### src/rtl/fifo_drain_packer_pkg.sv
// Shared types and helpers for the FIFO drain packer.
// Holds the controller state encoding and the fill-to-lane-mask helper.
package fifo_drain_packer_pkg;

   typedef enum logic [0:0] {
      ST_COLLECT = 1'b0,
      ST_FLUSH   = 1'b1
   } drain_state_t;

   localparam int MAX_PACK = 32;

   // Lanes below fill are valid; the mask is always contiguous from lane 0.
   function automatic logic [MAX_PACK-1:0] keep_mask(input int fill);
      logic [MAX_PACK-1:0] m;
      m = '0;
      for (int i = 0; i < MAX_PACK; i++) begin
         if (i < fill) m[i] = 1'b1;
      end
      return m;
   endfunction

endpackage

### src/rtl/word_out_slot.sv
// Output word register for the drain packer: holds data/keep stable while
// the downstream stalls and reports when a new word may be loaded.
module word_out_slot #(
   parameter int WORD_W = 32,
   parameter int PACK   = 4
) (
   input  logic              clock,
   input  logic              resetn,
   input  logic              load,
   input  logic [WORD_W-1:0] load_data,
   input  logic [PACK-1:0]   load_keep,
   input  logic              out_ready,
   output logic [WORD_W-1:0] out_data,
   output logic [PACK-1:0]   out_keep,
   output logic              out_valid,
   output logic              slot_free
);

   assign slot_free = !out_valid || out_ready;

   always_ff @(posedge clock) begin
      if (!resetn) begin
         out_valid <= 1'b0;
         out_data  <= '0;
         out_keep  <= '0;
      end else if (load) begin
         out_valid <= 1'b1;
         out_data  <= load_data;
         out_keep  <= load_keep;
      end else if (out_ready) begin
         out_valid <= 1'b0;
      end
   end

endmodule

### src/rtl/fifo_drain_packer.sv
// Read-side controller for the synchronous FIFO: drains entries, packs PACK
// of them per output word, and emits a masked partial word on flush.
//
//   state      | meaning
//   COLLECT    | issue reads while the FIFO has data and a lane is available
//   FLUSH      | reads stopped; wait for the in-flight entry, then emit partial
module fifo_drain_packer
   import fifo_drain_packer_pkg::*;
#(
   parameter int WIDTH = 8,
   parameter int PACK  = 4,
   parameter int CNT_W = 3
) (
   input  logic                  clock,
   input  logic                  resetn,
   input  logic                  fifo_empty,
   output logic                  fifo_rd_enb,
   input  logic [WIDTH-1:0]      fifo_data,
   input  logic                  flush,
   output logic [WIDTH*PACK-1:0] out_data,
   output logic [PACK-1:0]       out_keep,
   output logic                  out_valid,
   input  logic                  out_ready,
   output logic                  busy
);

   localparam int WORD_W = WIDTH * PACK;

   drain_state_t        state;
   logic [WORD_W-1:0]   asm_word;
   logic [CNT_W-1:0]    fill;
   logic                inflight;
   logic                flush_pending;

   logic                slot_free;
   logic                word_done;
   logic                fill_full;
   logic                lane_room;
   logic                flush_active;
   logic                flush_emit;
   logic                stall_emit;
   logic                load;
   logic [WORD_W-1:0]   load_data;
   logic [PACK-1:0]     load_keep;
   logic [PACK-1:0]     lane_keep;

   assign fill_full  = (fill == CNT_W'(PACK));
   assign word_done  = inflight && (fill == CNT_W'(PACK-1)) && slot_free;
   assign lane_room  = ({1'b0, fill} + {{CNT_W{1'b0}}, inflight}) < (CNT_W+1)'(PACK);

   // A flush seen in COLLECT acts on the same edge when nothing is in flight,
   // which is what gives the one-cycle partial-word latency.
   assign flush_active = (state == ST_FLUSH) || (state == ST_COLLECT && flush);
   assign flush_emit   = flush_active && !inflight && (fill != '0) && slot_free;
   assign stall_emit   = fill_full && slot_free;
   assign load         = word_done || stall_emit || flush_emit;

   assign fifo_rd_enb = resetn && !fifo_empty && (state == ST_COLLECT) && !flush &&
                        (lane_room || word_done);

   assign busy = (fill != '0) || inflight || flush_pending || out_valid;

   assign lane_keep = PACK'(keep_mask(int'(fill)));

   always_comb begin
      load_keep = '1;
      load_data = {fifo_data, asm_word[WORD_W-WIDTH-1:0]};
      if (!word_done) begin
         load_keep = lane_keep;
         for (int l = 0; l < PACK; l++) begin
            load_data[l*WIDTH +: WIDTH] = lane_keep[l] ? asm_word[l*WIDTH +: WIDTH] : '0;
         end
      end
   end

   always_ff @(posedge clock) begin
      if (!resetn) begin
         state         <= ST_COLLECT;
         asm_word      <= '0;
         fill          <= '0;
         inflight      <= 1'b0;
         flush_pending <= 1'b0;
      end else begin
         inflight <= fifo_rd_enb;

         if (inflight) begin
            for (int l = 0; l < PACK; l++) begin
               if (fill == CNT_W'(l)) asm_word[l*WIDTH +: WIDTH] <= fifo_data;
            end
            fill <= word_done ? '0 : fill + CNT_W'(1);
         end else if (stall_emit || flush_emit) begin
            fill <= '0;
         end

         case (state)
            ST_COLLECT: begin
               if (flush && !flush_emit && (inflight || fill != '0)) begin
                  state         <= ST_FLUSH;
                  flush_pending <= 1'b1;
               end
            end
            ST_FLUSH: begin
               if (!inflight && (fill == '0 || slot_free)) begin
                  state         <= ST_COLLECT;
                  flush_pending <= 1'b0;
               end
            end
            default: begin
               state         <= ST_COLLECT;
               flush_pending <= 1'b0;
            end
         endcase
      end
   end

   word_out_slot #(
      .WORD_W (WORD_W),
      .PACK   (PACK)
   ) u_slot (
      .clock     (clock),
      .resetn    (resetn),
      .load      (load),
      .load_data (load_data),
      .load_keep (load_keep),
      .out_ready (out_ready),
      .out_data  (out_data),
      .out_keep  (out_keep),
      .out_valid (out_valid),
      .slot_free (slot_free)
   );

endmodule

### config.mk
export PLATFORM = asap7
export DESIGN_NAME = fifo_drain_packer
export DESIGN_NICKNAME = d
export VERILOG_FILES = /design/src/rtl/fifo_drain_packer_pkg.sv /design/src/rtl/word_out_slot.sv /design/src/rtl/fifo_drain_packer.sv
export SDC_FILE = /design/constraint.sdc
export NUM_CORES = 1
export LEC_CHECK = 0
export BUFFER_PORTS_ARGS = -buffer_cell BUFx2_ASAP7_75t_R
export CAP_MARGIN = 10
export CELL_PAD_IN_SITES_DETAIL_PLACEMENT = 1
export CELL_PAD_IN_SITES_GLOBAL_PLACEMENT = 2
export CORE_ASPECT_RATIO = 0.75
export CORE_MARGIN = 1.2
export CORE_UTILIZATION = 40
export CORNER = BC
export DETAILED_ROUTE_END_ITERATION = 10
export GPL_ROUTABILITY_DRIVEN = 1
export HOLD_SLACK_MARGIN = 6.0
export PLACE_DENSITY_LB_ADDON = 0.1
export RECOVER_POWER = 100
export REMOVE_ABC_BUFFERS = 1
export SLEW_MARGIN = 10
export SYNTH_ARGS = -nofsm -noshare
export SYNTH_HDL_FRONTEND = slang
export SYNTH_SLANG_ARGS = --single-unit
export TNS_END_PERCENT = 10
### constraint.sdc
# times in ps, capacitances in fF
create_clock -name clock -period 380 [get_ports clock]
set_input_delay 38 -clock clock [delete_from_list [all_inputs] [get_ports clock]]
set_output_delay 38 -clock clock [all_outputs]
set_load 1 [all_outputs]
==> run_results.csv, run 1 <==
group,metric,value,unit
floorplan,die-area,178,um2
finish,seq_area,21.9,um2
sta,hold_viol,0,
floorplan,core,115,um2
route,dr.pass1.iters,3,
finish,final_cells,484,
synthesis,seq_area_frac_synth,0.458,
floorplan,rows,34,
clock_network,cts_max_level,3,
synthesis,synthAdderAreaFrac,0,
placement,place_inst,468,
synthesis,synth_comb_area_leader,"compound AO/OA/AOI/OAI gates",
critical_path,worstSetupPathType,"register to register",
clock_network,post_cts_resized,0,
route,via_count,3107,
sta,fin_crit_sh,0.773,
global_routing,grt_pass1_wl,1.48,mm
clock_network,cts_tree,"done",
clock_network,cts_buffer_depth,2,
synthesis,synth_compound_area_frac,0.208,
clock_network,clock_latency,47,ps
synthesis,postSynthAreaPerCell,0.128,um2
critical_path,startpoint_type,"register",
floorplan,initial_utilization,0.415,
min_path,hp-class,"primary input to register",
clock_network,clock-sinks,75,
pwr,p_leak,35.0,nW
placement,portBuffers,51,
clock_network,cts_root_buf,"BUFx4",
placement,gp_congestion,0.525,
route,drt-total-wl,910,um
global_routing,track_usage,0.0663,
floorplan,die_h,11.9,um
critical_path,cp.required,420,ps
synthesis,syn-cell-area,47.7,um2
sta,period_needed,294,ps
finish,fin_nets,424,
sta,timing.slew.headroom,0.559,
synthesis,synth_seq_cells,75,
finish,n_antenna_cell,0,
global_routing,gr-total-overflow,0,
critical_path,crit_arrival,333,ps
route,drt_iter0_markers,97,
finish,syn2layout_area_growth,11.5,%
pwr,power.density_cell_area,11200,nW/um2
finish,multi_input_area,20.1,um2
pwr,vdd_drop_max,2230,uV
global_routing,grt_pass1_vias,2994,
critical_path,crit_path_end_kind,"register",
floorplan,die_w,15.0,um
sta,rsz0062_at_grt,"no",
flow_run,drv_cap,0,
route,drcViolationCount,0,
sta,fin_ws,86.2,ps
sta,finClkSkew,2.69,ps
clock_network,clk_pin_slew_worst_paths,18,ps
placement,dp_slack,125,ps
sta,setup_tns,0,ps
synthesis,synth-warning-count,1,
sta,finalSetupViolCount,0,
finish,fill_cells,765,
floorplan,boundaryPins,52,
placement,hpwl,606,um
route,drtAntennaViolNets,0,
clock_network,cts_buffers,9,
sta,worstMarginPinSlew,141,ps
route,routedWlPerCell,1.88,um
sta,fmax,3.40,GHz
synthesis,yosys.cell_types.count,23,
finish,drive_above_1_share,0.394,
sta,drv_slew,0,
clock_network,cts_hold_buf,0,
global_routing,grt_max_degree,47,
route,routed_via_density,6.42,
synthesis,yosys.area_share.simple,0.206,
synthesis,synth_xor_area_frac,0.00672,
critical_path,worstPathMaxFanout,42,
clock_network,cts_setup_buffers,0,
synthesis,postSynthCellCount,374,
outcome,status,"completed",
## worst max-delay path, stage by stage, from the launching register on
cell      delay (ps)
DFFHQNx1          62
INVx1             31
AND3x1            43
OA31x2            31
BUFx2             61
AND3x1            30
OA21x2            16
## stage by stage
| step | hold WS, ps | total power (W) | util | area [um2] |
|---|---|---|---|---|
| 3_5_place_dp | 46.5 | 0.000354 | 0.444 | 51.1 |
| 6_report | 13.1 | 0.000597 | 0.463 | 53.2 |
| 5_1_grt | 10.3 | 0.000614 | 0.463 | 53.2 |
| 4_1_cts | 11.5 | 0.000603 | 0.464 | 53.3 |
| 2_1_floorplan | 37.5 | 0.000338 | - | 45.0 |
| 3_3_place_gp | 46.4 | 0.000354 | 0.444 | 51.1 |
## final timing paths
| check | depth (start not counted) | endpoint | from | slack [ps] |
|---|---|---|---|---|
| setup reg to reg | 6 | u_slot.out_data[17] | inflight | 86 |
| hold / removal | 2 | state | flush | 13 |
| setup / recovery | 6 | u_slot.out_data[17] | inflight | 86 |
| hold reg to reg | 2 | u_slot.out_keep[0] | u_slot.out_keep[0] | 47 |
## cell families after synthesis
kind of cell / count (synthesis)
and+or+nand+nor: 111
AOI/OAI and AO/OA: 88
xor gates and xnor gates: 2
DFF: 75
buffers and inverters: 98
## metal layers
metal / track usage / routed length (um)
M5: 0.0242 / 39
M7: 0 / 0
M4: 0.0275 / 61
M2: 0.156 / 421
M6: 0 / 0
M3: 0.118 / 388
## sequential cells by signal (all words and copies together), names as in the netlist
| register | count |
|---|---|
| asm_word | 32 |
| u_slot.out_data | 32 |
| u_slot.out_keep | 4 |
| fill | 3 |
| flush_pending | 1 |
| inflight | 1 |
| state | 1 |
| u_slot.out_valid | 1 |
## final cells by class
| class | instances | share of cell area |
|---|---|---|
| repair buffers | 54 | 0.0743 |
| flip-flops and latches | 75 | 0.411 |
| clock inverters | 1 | 0.00137 |
| multi-input cells | 201 | 0.378 |
| clock buffers | 15 | 0.0408 |
| inverters | 70 | 0.0576 |
| well taps | 68 | 0.0373 |
## where the power goes
part	total, W	internal [W]	switching (W)
sequential	0.000307	0.000303	0.00000395
combinational	0.0000351	0.0000153	0.0000198
clock	0.000255	0.000147	0.000108
total	0.000597	0.000465	0.000132
## layout by cell type, fill, tap and decap left out, types with 2 or more instances in the layout
cell type and instances:
BUFx12 2, AND3x1 23, BUFx4 9, OAI21x1 2, OA211x2 46, OR2x2 12, NOR2x1 27, AO32x1 9
AND2x2 3, OA21x2 29, DFFHQNx1 75, BUFx2 53, OR4x1 3, BUFx4f 3, NAND2x1 37, OR3x1 2
AND4x1 3, INVx1 70
## synth_stat cells
cell,number,area [um2]
XNOR2x2,1,0.160
XOR2x2,1,0.160
BUFx3,5,0.437
NAND2x1,37,3.24
AND4x1,3,0.306
AND3x1,23,2.01
BUFx6f,3,0.437
NOR2x2,1,0.146
OA31x2,1,0.219
NOR2x1,27,2.36
DFFHQNx1,75,21.9
OR3x1,2,0.175
OA211x2,46,5.37
BUFx2,18,1.31
OR2x2,12,1.05
AO32x1,9,1.05
AO21x1,1,0.0875
OA21x2,29,2.96
OAI21x1,2,0.233
OR4x1,3,0.306
INVx1,70,3.06
AND2x2,3,0.262
BUFx12f,2,0.525
No activity file was read; power rests on OpenSTA's default activity.
==> run 2: changes to the inputs <==
--- a/config.mk
+++ b/config.mk
@@ -11,7 +11,7 @@
 export CELL_PAD_IN_SITES_GLOBAL_PLACEMENT = 2
 export CORE_ASPECT_RATIO = 0.75
 export CORE_MARGIN = 1.2
-export CORE_UTILIZATION = 40
+export CORE_UTILIZATION = 34
 export CORNER = BC
 export DETAILED_ROUTE_END_ITERATION = 10
 export GPL_ROUTABILITY_DRIVEN = 1
==> constraint.sdc (replaced) <==
# times in ps, capacitances in fF
create_clock -name clock -period 260 [get_ports clock]
set_input_delay 26 -clock clock [delete_from_list [all_inputs] [get_ports clock]]
set_output_delay 26 -clock clock [all_outputs]
set_load 1 [all_outputs]
==> run_results.csv, run 2 (synthesized netlist as in run 1, its figures left out) <==
group,metric,value,unit
outcome,status,"completed",
clock_network,post_cts_resized,0,
clock_network,cts_buffer_depth,2,
finish,fin_nets,440,
sta,finalSetupViolCount,0,
placement,gp_congestion,0.515,
min_path,hp-class,"primary input to register",
pwr,power.density_cell_area,16200,nW/um2
critical_path,cpPeakStageDelay,65,ps
clock_network,cts_tree,"done",
route,drt-total-wl,976,um
floorplan,boundaryPins,52,
clock_network,cts_max_level,3,
critical_path,crit_arrival,272,ps
critical_path,startpoint_type,"register",
route,routedWlPerCell,1.93,um
route,wl_m3,422,um
pwr,vdd_drop_max,3390,uV
route,via_count,3213,
critical_path,rrSetupSlack,33,ps
route,drt_iter0_markers,52,
pwr,power,0.000890,W
critical_path,worst-path-buf-inv,1,
global_routing,grt_pass1_vias,3167,
route,drtAntennaViolNets,0,
clock_network,cts_buffers,9,
route,wl_m4,55,um
floorplan,initial_utilization,0.351,
clock_network,cts_root_buf,"BUFx4",
finish,drive_above_1_share,0.417,
finish,final_common_cell,"DFFHQNx1",
critical_path,worstSetupPathType,"register to register",
clock_network,clk_pin_slew_worst_paths,17,ps
clock_network,clock-sinks,75,
flow_run,drv_cap,0,
sta,drv_slew,0,
floorplan,die_h,12.7,um
sta,fin_crit_sh,0.872,
floorplan,rows,37,
route,m2_length,465,um
global_routing,track_usage,0.0605,
route,drcViolationCount,0,
floorplan,die-area,204,um2
finish,syn2layout_area_growth,14.8,%
finish,n_antenna_cell,0,
finish,top_regs,"asm_word (32), u_slot.out_data (32), u_slot.out_keep (4)",
critical_path,cp_slowest_cell,"DFFHQNx1",
sta,finClkSkew,1.96,ps
critical_path,cp_cell_sequence,"NAND2x1 > OA211x2 > OA31x2 > BUFx6f > AO32x1 > OA21x2",
sta,period_needed,227,ps
route,dr.pass1.iters,2,
floorplan,die_w,16.1,um
critical_path,crit_path_end_kind,"register",
route,routed_via_density,6.35,
sta,hold_viol,0,
critical_path,crit_family,"compound AO/OA/AOI/OAI gates",
floorplan,core,136,um2
clock_network,clock_latency,47,ps
critical_path,cp.required,305,ps
global_routing,gr-total-overflow,0,
finish,most-common-layout-cells,"DFFHQNx1, INVx1, BUFx2",
global_routing,grt_pass1_wl,1.59,mm
global_routing,grt_max_degree,53,
sta,rsz0062_at_grt,"no",
pwr,p_leak,36.4,nW
placement,hpwl,628,um
sta,setup_tns,0,ps
sta,worstMarginPinSlew,105,ps
clock_network,cts_setup_buffers,0,
placement,portBuffers,51,
sta,timing.slew.headroom,0.673,
critical_path,worstPathMaxFanout,40,
sta,fmax,4.41,GHz
==> run 2: cell types whose count changed in the layout (fill, tap and decap cells not counted), sizes merged <==
cell,delta
BUF,+16
==> run 2: final timing paths <==
path	to	startpoint	depth (start not counted)
hold / removal	u_slot.out_valid	out_ready	4
setup reg to reg	u_slot.out_data[28]	fill[1]	6
hold reg to reg	u_slot.out_keep[0]	u_slot.out_keep[0]	2
setup / recovery	u_slot.out_data[28]	fill[1]	6
==> run 2: worst register-to-register path, stage by stage, from the launching register on <==
cell and delay [ps]:
DFFHQNx1 65, NAND2x1 16, OA211x2 34, OA31x2 20, BUFx6f 22, AO32x1 51
OA21x2 17
==> run 2: cell type report <==
| class | instances | area, um2 |
|---|---|---|
| Fill cell | 847 | 81.1 |
| Tap cell | 74 | 2.16 |
| Clock buffer | 15 | 2.25 |
| Multi-Input combinational cell | 201 | 20.1 |
| Sequential cell | 75 | 21.9 |
| Clock inverter | 1 | 0.0729 |
| Inverter | 70 | 3.06 |
| Timing Repair Buffer | 70 | 5.32 |
==> run 2: metrics by stage <==
step	cells	cell area, um2	util	hold slack [ps]	worst slack (ps)
2_1_floorplan	346	45.0	-	25.5	-28.9
3_3_place_gp	479	51.7	0.380	46.2	35.1
3_5_place_dp	479	51.7	0.380	46.2	31.8
4_1_cts	506	54.8	0.403	11.5	34.9
5_1_grt	506	54.8	0.403	11.5	27.2
6_report	506	54.8	0.403	13.1	33.4
==> run 2: report_power, final <==
part           leakage (nW)  switching [W]  total (W)  internal [W]
clock network          2.01       0.000157   0.000384      0.000227
registers              12.4     0.00000540   0.000449      0.000443
logic                  22.0      0.0000311  0.0000569     0.0000258
==> run 2: metal layers <==
layer / share of wire / track usage
M7: 0 / 0
M6: 0 / 0
M5: 0.033 / 0.0204
M4: 0.056 / 0.0240
M3: 0.43 / 0.108
M2: 0.48 / 0.145
==> run 2: what timing repair did <==
action | 4_1_cts | 5_1_grt
endpoints found under the hold margin | 27 | 0
hold buffers | 11 | 0
endpoints found under the setup margin | 0 | 0
==> run 3: changes to the inputs <==
--- a/config.mk
+++ b/config.mk
@@ -13,10 +13,11 @@
 export CORE_MARGIN = 1.2
 export CORE_UTILIZATION = 34
 export CORNER = BC
+export CTS_CLUSTER_DIAMETER = 25
 export DETAILED_ROUTE_END_ITERATION = 10
 export GPL_ROUTABILITY_DRIVEN = 1
 export HOLD_SLACK_MARGIN = 6.0
-export PLACE_DENSITY_LB_ADDON = 0.1
+export PLACE_DENSITY = 0.82
 export RECOVER_POWER = 100
 export REMOVE_ABC_BUFFERS = 1
 export SLEW_MARGIN = 10
==> run_results.csv, run 3 (synthesized netlist as in run 1, its figures left out) <==
group,metric,value,unit
outcome,status,"completed",
finish,final_common_cell,"DFFHQNx1",
sta,fin_crit_sh,0.909,
critical_path,reg2regPathDepth,6,
finish,final_cells,507,
global_routing,grt_pass1_vias,3135,
clock_network,cts_root_buf,"BUFx4",
min_path,hp-class,"primary input to register",
placement,hpwl,644,um
route,wl_m3,434,um
clock_network,clock-sinks,75,
min_path,holdPathStages,3,
finish,syn2layout_area_growth,16.2,%
critical_path,crit_path_end_kind,"register",
placement,portBuffers,51,
route,drtAntennaViolNets,0,
sta,fmax,4.23,GHz
finish,most-common-layout-cells,"DFFHQNx1, INVx1, BUFx2",
pwr,power.density_cell_area,17500,nW/um2
sta,finClkSkew,3.30,ps
finish,utilization,0.408,
route,routed.top_layer,"M5",
clock_network,clk_pin_slew_worst_paths,18,ps
pwr,seq_power_share,0.463,
critical_path,worstSetupPathType,"register to register",
clock_network,clock_latency,48,ps
flow_run,drv_cap,0,
global_routing,gr-total-overflow,0,
route,drcViolationCount,0,
route,drt-total-wl,949,um
pwr,power_switching,0.000203,W
route,via_count,3249,
floorplan,rows,37,
pwr,p_leak,37.0,nW
clock_network,cts_buffer_depth,2,
global_routing,grt_max_degree,33,
floorplan,die_w,16.1,um
clock_network,post_cts_resized,0,
route,wl_m4,61,um
sta,period_needed,236,ps
floorplan,die_h,12.7,um
critical_path,worstPathMaxFanout,25,
critical_path,cpPeakStageDelay,62,ps
global_routing,grt_pass1_wl,1.54,mm
finish,fin_nets,441,
pwr,switching_share,0.210,
route,dr.pass1.iters,3,
critical_path,cp_cell_sequence,"NAND2x1 > OA211x2 > OA31x2 > BUFx2 > AND3x1 > OA21x2",
clock_network,cts_tree,"done",
critical_path,cp.required,300,ps
floorplan,initial_utilization,0.351,
clock_network,cts_max_level,3,
clock_network,cts_buffers,9,
critical_path,rrSetupSlack,24,ps
finish,top_regs,"asm_word (32), u_slot.out_data (32), u_slot.out_keep (4)",
route,routedWlPerCell,1.87,um
finish,n_antenna_cell,0,
pwr,pwr-share-clk,0.478,
global_routing,track_usage,0.0581,
floorplan,boundaryPins,52,
critical_path,cp_slowest_cell,"DFFHQNx1",
sta,timing.slew.headroom,0.643,
sta,finalSetupViolCount,0,
pwr,vdd_drop_max,6010,uV
placement,gp_congestion,0.520,
finish,drive_above_1_share,0.418,
clock_network,cts_setup_buffers,0,
pwr,p_int,0.000765,W
critical_path,crit_arrival,277,ps
route,routed_via_density,6.41,
pwr,power,0.000968,W
critical_path,startpoint_type,"register",
sta,rsz0062_at_grt,"no",
sta,hold_viol,0,
sta,worstMarginPinSlew,114,ps
route,drt_iter0_markers,60,
sta,drv_slew,0,
floorplan,die-area,204,um2
floorplan,core,136,um2
route,m2_length,424,um
pwr,p_comb_frac,0.059,
placement,place_inst,480,
## run 3: changes by cell type in the layout (fill, tap and decap cells not counted), sizes merged
cell	before	now
BUF	85	86
## run 3: repair_timing
action / in CTS / in global routing
setup endpoints to repair: 0 / 0
endpoints found under the hold margin: 28 / 0
hold buffers: 11 / 0
## run 3: power by group through the flow
stage	Clock (W)	Sequential, W	Combinational, W
2_1_floorplan	0	0.000465	0.0000295
3_3_place_gp	0	0.000465	0.0000536
3_5_place_dp	0	0.000465	0.0000539
4_1_cts	0.000466	0.000448	0.0000579
5_1_grt	0.000479	0.000448	0.0000608
6_report	0.000463	0.000448	0.0000572
## run 3: through the flow
step,cell area (um2),setup slack (ps),hold slack (ps),TNS (ps)
after floorplan,45.0,-28.9,25.5,-723
after global placement,51.8,39.1,46.6,0
after detailed placement,51.8,33.8,47.2,0
after CTS,55.5,35.7,11.8,0
after global routing,55.5,14.2,10.7,0
final,55.5,23.7,13.1,0
## run 3: area by class of cell
class                      count  area [um2]
fill                         863        80.5
sequential                    75        21.9
multi-input combinational    201        20.1
timing repair buffer          71        5.39
inverter                      70        3.06
clock buffer                  15        2.77
tap                           74        2.16
clock inverter                 1       0.117
## run 3: worst paths after layout
kind,from,end
worst max register to register,fill[0],u_slot.out_data[22]
worst max-delay path,fill[0],u_slot.out_data[22]
worst min-delay path,flush,state
worst min register to register,u_slot.out_keep[0],u_slot.out_keep[0]
## run 3: layer usage
metal / up-vias / GRT usage
M3: 127 / 0.109
M2: 1766 / 0.135
M6: 0 / 0
M4: 31 / 0.0236
M7: - / 0
M1: 1325 / -
M5: 0 / 0.0164
## run 3: worst max-delay path, delay by kind of cell, from the launching register on
family                 cells  cell delay, ps
AOI/OAI and AO/OA          3              70
DFF                        1              62
and+or+nand+nor            2              50
buffers and inverters      1              42
